===== src/rtl/alu_exec_unit.sv =====
// RV32I execute-stage ALU: opcode/funct decode, 32-bit datapath and one output register stage.
// Define ALU_BRANCH_EN to build the branch comparator; otherwise Branch_Enable is tied low.
module alu_exec_unit (
    input  logic        clk,
    input  logic        rst_n,
    input  logic [31:0] A,
    input  logic [31:0] B,
    input  logic [3:0]  FuncCode,
    input  logic [6:0]  Opcode,
    output logic [31:0] ALUOut,
    output logic        Branch_Enable
);

    typedef enum logic [6:0] {
        OP_ZERO, OP_ADD, OP_SUB, OP_SLL, OP_SLT, OP_SLTU, OP_XOR, OP_SRL, OP_SRA,
        OP_OR, OP_AND, OP_PASSB,
        OP_BEQ, OP_BNE, OP_BLT, OP_BGE, OP_BLTU, OP_BGEU, OP_BNEVER
    } alu_op_e;

    localparam logic [6:0] OPC_RTYPE  = 7'b0110011;
    localparam logic [6:0] OPC_ITYPE  = 7'b0010011;
    localparam logic [6:0] OPC_LOAD   = 7'b0000011;
    localparam logic [6:0] OPC_STORE  = 7'b0100011;
    localparam logic [6:0] OPC_AUIPC  = 7'b0010111;
    localparam logic [6:0] OPC_JAL    = 7'b1101111;
    localparam logic [6:0] OPC_JALR   = 7'b1100111;
    localparam logic [6:0] OPC_LUI    = 7'b0110111;
    localparam logic [6:0] OPC_BRANCH = 7'b1100011;

    function automatic alu_op_e rtype_op(input logic [3:0] fc);
        case (fc)
            4'b0000: return OP_ADD;
            4'b1000: return OP_SUB;
            4'b0001: return OP_SLL;
            4'b0010: return OP_SLT;
            4'b0011: return OP_SLTU;
            4'b0100: return OP_XOR;
            4'b0101: return OP_SRL;
            4'b1101: return OP_SRA;
            4'b0110: return OP_OR;
            4'b0111: return OP_AND;
            default: return OP_ZERO;
        endcase
    endfunction

    alu_op_e     alu_op;
    logic [31:0] alu_result;

    // NOTE: every output of an always_comb gets a default first so no path can infer a latch.
    always_comb begin
        alu_op = OP_ZERO;
        case (Opcode)
            OPC_RTYPE: alu_op = rtype_op(FuncCode);
            // Immediate forms only honour funct7[5] for the shift-right pair.
            OPC_ITYPE: alu_op = (FuncCode[2:0] == 3'b101) ? rtype_op(FuncCode)
                                                          : rtype_op({1'b0, FuncCode[2:0]});
            OPC_LOAD, OPC_STORE, OPC_AUIPC, OPC_JAL, OPC_JALR: alu_op = OP_ADD;
            OPC_LUI:   alu_op = OP_PASSB;
            OPC_BRANCH: begin
                case (FuncCode[2:0])
                    3'b000:  alu_op = OP_BEQ;
                    3'b001:  alu_op = OP_BNE;
                    3'b100:  alu_op = OP_BLT;
                    3'b101:  alu_op = OP_BGE;
                    3'b110:  alu_op = OP_BLTU;
                    3'b111:  alu_op = OP_BGEU;
                    default: alu_op = OP_BNEVER;
                endcase
            end
            default:   alu_op = OP_ZERO;
        endcase
    end

    always_comb begin
        alu_result = '0;
        case (alu_op)
            OP_ADD:   alu_result = A + B;
            OP_SUB:   alu_result = A - B;
            OP_SLL:   alu_result = A << B[4:0];
            OP_SLT:   alu_result = {31'd0, $signed(A) < $signed(B)};
            OP_SLTU:  alu_result = {31'd0, A < B};
            OP_XOR:   alu_result = A ^ B;
            OP_SRL:   alu_result = A >> B[4:0];
            OP_SRA:   alu_result = $signed(A) >>> B[4:0];
            OP_OR:    alu_result = A | B;
            OP_AND:   alu_result = A & B;
            OP_PASSB: alu_result = B;
            OP_BEQ, OP_BNE, OP_BLT, OP_BGE, OP_BLTU, OP_BGEU, OP_BNEVER:
                      alu_result = A - B;
            default:  alu_result = '0;
        endcase
    end

    // NOTE: state registers use non-blocking assignments so every flop samples pre-edge values.
    always_ff @(posedge clk or negedge rst_n) begin
        if (!rst_n) ALUOut <= '0;
        else        ALUOut <= alu_result;
    end

`ifdef ALU_BRANCH_EN
    logic branch_taken;

    always_comb begin
        branch_taken = 1'b0;
        case (alu_op)
            OP_BEQ:  branch_taken = (A == B);
            OP_BNE:  branch_taken = (A != B);
            OP_BLT:  branch_taken = ($signed(A) <  $signed(B));
            OP_BGE:  branch_taken = ($signed(A) >= $signed(B));
            OP_BLTU: branch_taken = (A <  B);
            OP_BGEU: branch_taken = (A >= B);
            default: branch_taken = 1'b0;
        endcase
    end

    always_ff @(posedge clk or negedge rst_n) begin
        if (!rst_n) Branch_Enable <= 1'b0;
        else        Branch_Enable <= branch_taken;
    end
`else
    assign Branch_Enable = 1'b0;
`endif

endmodule


===== config.mk =====
export PLATFORM = ihp-sg13g2
export DESIGN_NAME = alu_exec_unit
export DESIGN_NICKNAME = d
export VERILOG_FILES = /design/src/rtl/alu_exec_unit.sv
export SDC_FILE = /design/constraint.sdc
export NUM_CORES = 1
export LEC_CHECK = 0
export ABC_AREA = 1
export BUFFER_PORTS_ARGS = -buffer_cell sg13g2_buf_4
export CORE_MARGIN = 20
export CORE_UTILIZATION = 60
export CTS_CLUSTER_SIZE = 6
export DETAILED_ROUTE_END_ITERATION = 7
export PLACE_DENSITY = 0.8
export SETUP_SLACK_MARGIN = 0.1
export SLEW_MARGIN = 10
export SYNTH_ARGS = -nofsm -noshare
export SYNTH_HDL_FRONTEND = slang
export SYNTH_SLANG_ARGS = --single-unit
export TNS_END_PERCENT = 10

===== constraint.sdc =====
create_clock -name clk -period 4.6 [get_ports clk]
set_input_delay 0.69 -clock clk [delete_from_list [all_inputs] [get_ports clk]]
set_output_delay 0.69 -clock clk [all_outputs]
set_load 0.03 [all_outputs]

Word level (Yosys, flattened, before mapping)
Memories as Yosys holds them, arrays and structs flattened.
Cells that the tools add are included.
{ "word_totals": {"n_memories": 3, "rom_bits": 160, "output_inout_bits": 33, "regBits": 32, "inputBits": 77, "word_cells": 53} }
{ "memory_table": {"columns": ["name", "depth", "width", "rd", "rd_ports_with_merged_regs", "write_ports", "line", "source"], "rows": [
  ["(name not given)", 16, 4, 1, 0, 0, "31", "case (fc)"],
  ["(name not given)", 16, 4, 1, 0, 0, "31", null],
  ["(name not given)", 8, 4, 1, 0, 0, "31", null]
]} }
{ "classes": {"eq_ne": 32, "shift": 3, "n_reduce_logical": 3, "order_cmp": 2, "n_mux": 4, "bitwise_logic": 3, "n_addsub": 2} }
{ "ops": {"columns": ["op", "count"], "rows": [
  ["$pmux W32 S11", 1],
  ["$lt A32 B32 Y1", 2],
  ["$eq A7 B4 Y1 const B", 8],
  ["$eq A7 B5 Y1 const B", 5],
  ["$pmux W7 S5", 1],
  ["$add A32 B32 Y32", 1],
  ["$and A32 B32 Y32", 1],
  ["$or A32 B32 Y32", 1],
  ["$shl A32 B5 Y32", 1],
  ["$shr A32 B5 Y32", 1],
  ["$sshr A32 B5 Y32", 1],
  ["$sub A32 B32 Y32", 1],
  ["$xor A32 B32 Y32", 1],
  ["$pmux W5 S6", 1],
  ["$eq A7 B3 Y1 const B", 4],
  ["$eq A7 B2 Y1 const B", 3],
  ["$eq A7 B6 Y1 const B", 3],
  ["$eq A7 B7 Y1 const B", 3],
  ["$eq A3 B3 Y1 const B", 4],
  ["$reduce_or A8 Y1", 1],
  ["$eq A7 B1 Y1 const B", 1],
  ["$mux W7", 1],
  ["$reduce_or A5 Y1", 1],
  ["$eq A3 B1 Y1 const B", 1],
  ["$logic_not A3 Y1", 1]
]} }

Depth between registers and ports, before layout
Gate-level depths: netlist (run 1).
{ "depth": {"depth_word": 6, "ltp_mapped": 36, "depth_no_buf": 35} }

Least setup slack after synthesis (run 1)
OpenSTA, ideal clock, no wires.
{ "synth_path": {"path_kind": "input -> register", "from": "input B[1]", "to": "register ALUOut[31]", "setup_ns": 0.127, "n_path_buf": 1, "t_arrival_ns": 2.640, "path_stages": 35, "slack_ns": 1.834, "required_ns": 4.473, "path_cell_list": "buf_16 > xnor2_1 > nand2_2 > nand2_2 > nand2_2 > nand2_1 > nand2_2 > nand2_2 > nand3_1 > nand2_2 > nand2_2 > nand2_2 > nand2_2 > nand2_1 > nand3_1 > nand2_2 > nand3_1 > nand2_2 > nand3_1 > nand2_1 > nand3_1 > nand2_2 > nand2_2 > nand2_2 > nand2_1 > nand2_2 > nand2_2 > nand2_1 > nand2_2 > nand2_2 > nand2_1 > nand2_1 > nand2_1 > nand2_1 > nand3_1"} }
{ "synth_between": {"elab_chain_len": 2, "elab_cells_between_ends": 6, "cone_classes": "add/sub: 2; shift: 3; mux: 1"} }
{ "synth_rtl": {"columns": ["item", "line", "source"], "rows": [
  ["start, declared", "7", "input logic [31:0] B,"],
  ["$add A32 B32 Y32 (tied with other cells)", "77", "OP_ADD: alu_result = A + B;"],
  ["$pmux W32 S11 *", "76", "case (alu_op)"],
  ["via alu_result[31]", "47", "logic [31:0] alu_result;"],
  ["end signal, assigned", "97", "else ALUOut <= alu_result;"],
  ["end, declared", "10", "output logic [31:0] ALUOut,"]
]} }
The timed path passes the listed nets; every way through them passes the cells marked *.

Worst setup path after layout (run 1)
{ "layout_path": {"from": "input B[0]", "to": "register ALUOut[30]"} }
The elaborated chain is that of the path after synthesis.

==> flow_summary.yaml, run 1 <==
outcome:
  status: "finished, final reports clean"
die:
  start_util_pct: 62.30
  pin_count: 110
  core-area_sq_mm: 0.02599
  die-area_sq_mm: 0.04172
  fp.dieH_um: 204.3
  taps: 0
  die_x_um: 204.3
  rows: 42
timing:
  hold_violations: 0
  slew-limit-headroom_pct: 73.25
  rsz0062_at_grt: "no"
  drv_fanout: 0
  report.final.slew_viol_count: 0
  layout_min_cycle_time_ns: 3.387
  max_freq_mhz: 295.2
  finalCritPeriodShare_pct: 73.64
  tightestPinTransition_ns: 0.6706
  fin_ws_ns: 1.213
  setup_tns_ns: 0
  setup_viol: 0
synthesis:
  syn_avg_cell_area_sq_um: 9.573
  syn_nets: 1768
  synth-seq-area-share_pct: 9.685
  synth_flop_cell: "dfrbpq_1"
  syn_area_sq_mm: 0.01619
  synth-seq-cells: 32
  ys.warnings.count: 1
  synth_cell_types: 35
  synthCells: 1691
pwr:
  fin_total_pwr_mw: 1.174
  p_comb_share_pct: 46.7
  p_sw_share_pct: 37.51
  powerDensity_mw_per_mm2: 68.43
  power.net_switching_mw: 0.4404
  power_frac_clock_pct: 19.3
  p_leak_nw: 620.0
  p_int_mw: 0.7330
  ir_worst_vdd_v: 0.002428
  seqPwrFrac_pct: 34.0
cts:
  cts_tree: "built"
  cts_resized: 0
  cts_htree_levels: 3
  cts.sinks: 32
  cts_buffers: 9
  cts_root_buffer: "buf_8"
  clk_pin_slew_worst_paths_ns: 0.03
  postCtsHoldBufs: 0
  clock_path_buffers: 2
  postCtsSetupRepairBufs: 0
cells_and_area:
  seq_area_sq_mm: 0.001568
  fin_nets: 1849
  reg_top3: "ALUOut x32"
  multiInputGateArea_sq_mm: 0.01182
  drive_gt1_share_pct: 11.98
  largest_reg_flops: 32
  fillCellCount: 1561
  largest_register: "ALUOut"
  antenna_cells: 0
  fin_cells: 1770
  area_growth_pct: 5.974
grt:
  grt_use_total_pct: 15.26
  grt-ovfl-total: 0
  grt_max_degree: 9
  grt_pass1_wl_mm: 74.13
  antenna_found_initial: 0
  grt_pass1_vias: 11134
drt:
  ant_nets: 0
  drc: 0
  wire_per_inst_um: 27.80
  drt_pre_antenna_iters: 5
  vias: 12159
  drt_wl_total_mm: 49.20
  viasPerCell: 6.869
  drt_iter0_markers: 1260
critical_path:
  crit_top_cell: "nand2_2"
  max_stage_delay_ns: 0.21
  crit_fanout: 6
  crit_family: "simple AND/OR/NAND/NOR gates"
  crit_type: "in2reg"
  cp_slowest_cell: "o21ai_1"
  worstSetupStartpointType: "primary input"
  required_ns: 4.64
  cp.buffers_inverters: 2
  cp.arrival_ns: 3.42
  endpoint_kind: "register"
placement:
  hpwl_mm: 42.43
  place_inst: 1761
  place_ws_ns: 1.159
  gp_congestion: 0.7025
  io_buffers: 108
job:
  maxCapViolations: 0
hold_path:
  hold_class: "in2async"
## metrics by stage
stage / cell area [sq um] / hold slack (ns) / util (%)
after floorplan: 16190 / 0.7870 / -
after global placement: 16940 / 0.8908 / 65.20
after detailed placement: 16940 / 0.8904 / 65.20
after CTS: 17160 / 0.7020 / 66.02
after global routing: 17160 / 0.6995 / 66.02
final: 17160 / 0.7153 / 66.02
## worst max-delay path by stage
stage	cells past startpoint	slack, ns	startpoint	endpoint
2_1_floorplan	35	1.83	B[1]	ALUOut[31]
3_3_place_gp	33	1.29	B[0]	ALUOut[30]
3_5_place_dp	33	1.16	B[0]	ALUOut[30]
4_1_cts	33	1.32	B[0]	ALUOut[30]
5_1_grt	34	1.07	B[0]	ALUOut[30]
6_report	33	1.21	B[0]	ALUOut[30]
## cell families (layout without fill, tap and decap cells)
family                    after synthesis  count (layout)  synth area share [%]
AOI/OAI and AO/OA                     451             451                 27.40
buffers and inverters                 361             440                 17.27
xor gates and xnor gates               22              22                 1.973
other                                   1               1               0.04484
and+or+nand+nor                       798             798                 40.71
DFF                                    32              32                 9.685
muxes                                  26              26                 2.914
## Yosys cell counts, types with 3 or more instances
cell type	count	area [sq um]
nand3b_1	8	101.6
and3_1	3	38.10
xnor2_1	20	290.3
a21oi_1	189	1715
buf_2	4	36.29
buf_4	4	58.06
buf_8	12	283.0
nand2_2	75	816.5
buf_16	8	362.9
inv_1	201	1094
nor2_1	197	1430
inv_2	12	87.09
buf_1	119	863.7
nand3_1	94	852.8
nor2b_2	3	38.10
and2_1	5	45.36
dfrbpq_1	32	1568
nor3_1	14	127.0
a21o_1	19	241.3
nor2b_1	27	244.9
o21ai_1	159	1442
nand2_1	306	2221
nor4_1	5	54.43
nand4_1	23	250.4
a221oi_1	34	493.5
nand2b_1	33	299.4
a22oi_1	50	542.4
mux2_1	26	471.7
## routing by layer
layer	GRT usage, %	routed length [um]	vias to the layer above
Metal1	-	-	5712
Metal4	2.969	7770	39
Metal3	23.45	21330	968
Metal2	36.25	19850	5440
Metal5	0.1330	249	-
## power groups by stage
stage	sequential [mW]	clock [mW]	combinational, mW
final	0.400	0.226	0.548
after global routing	0.400	0.241	0.593
after CTS	0.400	0.231	0.532
after detailed placement	0.403	0	0.529
after global placement	0.403	0	0.521
after floorplan	0.416	0	0.374
## cells in the final DEF, fill, tap and decap left out, types with 3 or more instances in the layout
master    netlist  routed
a21o_1         19      19
a21oi_1       189     189
a221oi_1       34      34
a22oi_1        50      50
and2_1          5       5
and3_1          3       3
buf_1         119     109
buf_4           4     108
buf_8          12       9
dfrbpq_1       32      32
inv_1         201     201
inv_2          12      12
mux2_1         26      26
nand2_1       306     306
nand2_2        75      75
nand2b_1       33      33
nand3_1        94      94
nand3b_1        8       8
nand4_1        23      23
nor2_1        197     197
nor2b_1        27      27
nor2b_2         3       3
nor3_1         14      14
nor4_1          5       5
o21ai_1       159     159
xnor2_1        20      20
## cell type report
type	instances	share of cell area (%)
tie	1	0.04231
multi-input combinational	1297	68.88
clock buffer	9	1.237
timing repair buffer	217	13.75
sequential	32	9.138
inverter	214	6.949
Power figures use the tool's default switching activity.
==> inputs of run 2 (changes only) <==
==> constraint.sdc (replaced) <==
create_clock -name clk -period 3.2 [get_ports clk]
set_input_delay 0.48 -clock clk [delete_from_list [all_inputs] [get_ports clk]]
set_output_delay 0.48 -clock clk [all_outputs]
set_load 0.03 [all_outputs]
==> run 2 against run 1 <==
Hold slack worse by 0.21 ns. Largest power group unchanged. Via count is 0.74% higher. Highest routed layer unchanged. First-iteration DRC count is 2.9% lower. Core utilization is 0.49 points higher.
==> flow_summary.yaml, run 2 (synthesis results as in run 1) <==
cts:
  cts_root_buffer: "buf_8"
  cts_tree: "built"
  cts.sinks: 32
  cts_buffers: 9
  clk_pin_slew_worst_paths_ns: 0.03
  cts_resized: 0
  cts_htree_levels: 3
  clock_path_buffers: 2
drt:
  wl_metal4_mm: 7.481
  drt_wl_total_mm: 49.26
  wl_metal2_mm: 19.95
  ant_nets: 0
  drt_iter0_markers: 1224
  viasPerCell: 6.862
  drc: 0
  vias: 12249
  wl_metal3_mm: 21.36
  wire_per_inst_um: 27.59
  drt_pre_antenna_iters: 5
grt:
  antenna_found_initial: 0
  grt-ovfl-total: 0
  grt_pass1_vias: 11144
  grt_use_total_pct: 15.43
  grt_pass1_wl_mm: 74.64
  grt_max_degree: 9
timing:
  whs_ns: 0.5070
  drv_fanout: 0
  hold_violations: 0
  tightestPinTransition_ns: 0.4651
  setup_tns_ns: 0
  rsz0062_at_grt: "yes"
  finalCritPeriodShare_pct: 93.15
  report.final.slew_viol_count: 0
  layout_min_cycle_time_ns: 2.981
  fin_ws_ns: 0.2192
  max_freq_mhz: 335.5
  setup_viol: 0
  slew-limit-headroom_pct: 81.45
critical_path:
  crit_fanout: 7
  required_ns: 3.25
  cp.arrival_ns: 3.03
  startpoint: "B[1]"
  cp_slowest_cell: "nand3_1"
  max_stage_delay_ns: 0.19
  worstSetupStartpointType: "primary input"
  crit_top_cell: "nand2_2"
  endpoint_kind: "register"
  crit_type: "in2reg"
die:
  rows: 42
  fp.dieH_um: 204.3
  die_x_um: 204.3
  taps: 0
  die-area_sq_mm: 0.04172
  start_util_pct: 62.30
  core-area_sq_mm: 0.02599
  pin_count: 110
placement:
  gp_congestion: 0.6630
  hpwl_mm: 42.23
  place_ws_ns: 0.1188
  io_buffers: 108
cells_and_area:
  layout_common_cells: "nand2_1, inv_1, nor2_1, a21oi_1, o21ai_1"
  largest_register: "ALUOut"
  antenna_cells: 0
  fin_nets: 1864
  largest_reg_flops: 32
  fillCellCount: 1563
  area_growth_pct: 6.759
  drive_gt1_share_pct: 12.10
  reg_top3: "ALUOut x32"
  final_common_cell: "nand2_1"
pwr:
  p_comb_share_pct: 46.5
  power.net_switching_mw: 0.6342
  power_frac_clock_pct: 19.5
  fin_total_pwr_mw: 1.691
  p_sw_share_pct: 37.51
  powerDensity_mw_per_mm2: 97.84
  p_leak_nw: 613.2
  seqPwrFrac_pct: 34.0
  p_int_mw: 1.056
  ir_worst_vdd_v: 0.005591
hold_path:
  hold_class: "in2async"
outcome:
  status: "finished, final reports clean"
job:
  maxCapViolations: 0
## run 2: per-stage QoR
| step | util, % | instance area, sq um | cells |
|---|---|---|---|
| 3_3_place_gp | 65.49 | 17020 | 1770 |
| 5_1_grt | 66.51 | 17280 | 1785 |
| 4_1_cts | 66.31 | 17230 | 1779 |
| 3_5_place_dp | 65.49 | 17020 | 1770 |
| 6_report | 66.51 | 17280 | 1785 |
| 2_1_floorplan | - | 16190 | 1691 |
## run 2: worst paths after layout
| path | slack [ns] | end |
|---|---|---|
| setup / recovery | 0.22 | ALUOut[30] |
| max in group asynchronous | 2.19 | ALUOut[2] |
| min in group clk | 0.56 | ALUOut[13] |
| hold / removal | 0.51 | ALUOut[23] |
## run 2: area by class of cell
| class | instances | area (sq um) | area share, % |
|---|---|---|---|
| tie | 1 | 7.258 | 0.04199 |
| multi-input combinational | 1297 | 11820 | 68.38 |
| clock buffer | 9 | 212.3 | 1.228 |
| sequential | 32 | 1568 | 9.071 |
| timing repair buffer | 232 | 2486 | 14.38 |
| inverter | 214 | 1192 | 6.898 |
## run 2: critical path, delay by kind of cell
family | cells | cell delay (ns)
AND/OR/NAND/NOR | 30 | 2.14
AO/OA/AOI/OAI | 1 | 0.10
buffers and inverters | 3 | 0.29
## run 2: timing repair
action,in CTS,in global routing
setup buffers,0,6
hold buffers,0,0
endpoints found under the setup margin,0,3
## run 2: power by group through the flow
stage | Clock (mW) | Combinational (mW) | Sequential [mW]
3_5_place_dp | 0 | 0.757 | 0.579
6_report | 0.330 | 0.786 | 0.574
5_1_grt | 0.352 | 0.852 | 0.575
4_1_cts | 0.337 | 0.761 | 0.574
3_3_place_gp | 0 | 0.744 | 0.579
2_1_floorplan | 0 | 0.538 | 0.599
## run 2: per-layer routing
metal / part of all wire, % / GRT usage [%]
Metal2: 40 / 36.49
Metal3: 43 / 24.14
Metal4: 15 / 2.778
Metal5: 0.95 / 0
==> inputs of run 3 (changes only) <==
--- a/config.mk
+++ b/config.mk
@@ -11,7 +11,9 @@
 export CORE_UTILIZATION = 60
 export CTS_CLUSTER_SIZE = 6
 export DETAILED_ROUTE_END_ITERATION = 7
+export GPL_TIMING_DRIVEN = 1
 export PLACE_DENSITY = 0.8
+export RECOVER_POWER = 50
 export SETUP_SLACK_MARGIN = 0.1
 export SLEW_MARGIN = 10
 export SYNTH_ARGS = -nofsm -noshare
==> run 3 against run 2 <==
Critical path depth unchanged. Combinational power is 1% lower. Sequential cell count unchanged. Sequential power is essentially flat. Sequential share of layout area is 0.096 points higher. Clock power hardly changed. Die area unchanged. First-iteration DRC count grew 0.74%. Non-clock buffer count unchanged. Hold slack better by 0.059 ns. Worst setup slack got worse by 0.0012 ns.
==> flow_summary.yaml, run 3 (synthesis results as in run 1) <==
critical_path:
  crit_type: "in2reg"
  endpoint_kind: "register"
  worstSetupStartpointType: "primary input"
  cp_slowest_cell: "nand3_1"
  required_ns: 3.25
  crit_fanout: 7
  cp.arrival_ns: 3.03
  crit_top_cell: "nand2_2"
  max_stage_delay_ns: 0.19
grt:
  antenna_found_initial: 0
  grt_use_total_pct: 15.43
  grt_pass1_vias: 11144
  grt-ovfl-total: 0
  grt_pass1_wl_mm: 74.64
  grt_max_degree: 9
cts:
  cts_tree: "built"
  cts.sinks: 32
  clock_path_buffers: 2
  postCtsSetupRepairBufs: 0
  cts_root_buffer: "buf_8"
  cts_htree_levels: 3
  cts_buffers: 9
  postCtsHoldBufs: 0
  clk_pin_slew_worst_paths_ns: 0.03
  cts_resized: 0
cells_and_area:
  multiInputGateArea_sq_mm: 0.01182
  fillCellCount: 1581
  final_common_cell: "nand2_1"
  drive_gt1_share_pct: 10.70
  largest_register: "ALUOut"
  reg_top3: "ALUOut x32"
  layout_common_cells: "nand2_1, inv_1, nor2_1, a21oi_1, o21ai_1"
  fin_cells: 1785
  antenna_cells: 0
  seq_area_sq_mm: 0.001568
  largest_reg_flops: 32
  fin_nets: 1864
  area_growth_pct: 5.638
pwr:
  p_sw_share_pct: 37.69
  p_leak_nw: 617.7
  powerDensity_mw_per_mm2: 98.19
  p_comb_share_pct: 46.3
  p_int_mw: 1.046
  seqPwrFrac_pct: 34.2
  power.net_switching_mw: 0.6328
  fin_total_pwr_mw: 1.679
  ir_worst_vdd_v: 0.005579
  power_frac_clock_pct: 19.5
hold_path:
  hp-start: "B[13]"
  whs_path_depth: 3
  hold_class: "in2reg"
  hold_path_end: "ALUOut[13]"
timing:
  tightestPinTransition_ns: 0.4856
  hold_violations: 0
  finalCritPeriodShare_pct: 93.19
  setup_tns_ns: 0
  fin_ws_ns: 0.2180
  drv_fanout: 0
  report.final.slew_viol_count: 0
  rsz0062_at_grt: "yes"
  layout_min_cycle_time_ns: 2.982
  max_freq_mhz: 335.3
  setup_viol: 0
  slew-limit-headroom_pct: 80.63
drt:
  wire_per_inst_um: 27.66
  drt_iter0_markers: 1233
  drc: 0
  drt_pre_antenna_iters: 5
  viasPerCell: 6.868
  vias: 12259
  ant_nets: 0
  drt_wl_total_mm: 49.38
die:
  taps: 0
  pin_count: 110
  die_x_um: 204.3
  die-area_sq_mm: 0.04172
  start_util_pct: 62.30
  fp.dieH_um: 204.3
  core-area_sq_mm: 0.02599
  rows: 42
outcome:
  status: "finished, final reports clean"
placement:
  gp_congestion: 0.6630
  place_inst: 1770
  place_ws_ns: 0.1188
  hpwl_mm: 42.23
  io_buffers: 108
job:
  maxCapViolations: 0
[run 3: cell count changes in the layout (fill, tap and decap cells not counted)]
cell   delta
buf_1    +25
buf_4    -25
[run 3: per-layer routing]
| metal | GRT usage, % | wire [um] | vias up |
|---|---|---|---|
| Metal1 | - | - | 5734 |
| Metal3 | 24.14 | 21630 | 994 |
| Metal5 | 0 | 335 | - |
| Metal2 | 36.49 | 19950 | 5491 |
| Metal4 | 2.778 | 7459 | 40 |
[run 3: worst max-delay path by stage]
| stage | startpoint | to | slack, ns | cells after the start |
|---|---|---|---|---|
| after detailed placement | B[1] | ALUOut[30] | 0.12 | 34 |
| final | B[1] | ALUOut[30] | 0.22 | 34 |
| after global routing | B[1] | ALUOut[30] | 0.05 | 34 |
| after floorplan | B[1] | ALUOut[31] | 0.64 | 35 |
| after global placement | B[0] | ALUOut[30] | 0.23 | 33 |
| after CTS | B[1] | ALUOut[30] | 0.29 | 33 |
[run 3: power by group through the flow]
stage	sequential, mW	combinational, mW	clock [mW]
final	0.573	0.777	0.328
after global routing	0.575	0.841	0.352
after CTS	0.574	0.761	0.337
after detailed placement	0.579	0.757	0
after global placement	0.579	0.744	0
after floorplan	0.599	0.538	0
[run 3: critical path, delay by kind of cell]
kind / cells / cell delay, ns
buffers and inverters: 3 / 0.29
AND/OR/NAND/NOR: 30 / 2.14
AO/OA/AOI/OAI: 1 / 0.10
[run 3: final cells by class]
type	count	area share (%)
clock buffer	9	1.241
inverter	214	6.971
multi-input combinational	1297	69.10
sequential	32	9.167
tie	1	0.04244
timing repair buffer	232	13.47
[run 3: through the flow]
step           hold WS, ns  util (%)  instance area, sq um
2_1_floorplan       0.5770         -                 16190
3_3_place_gp        0.6816     65.49                 17020
3_5_place_dp        0.6826     65.49                 17020
4_1_cts             0.4991     66.31                 17230
5_1_grt             0.5656     65.81                 17100
6_report            0.5657     65.81                 17100
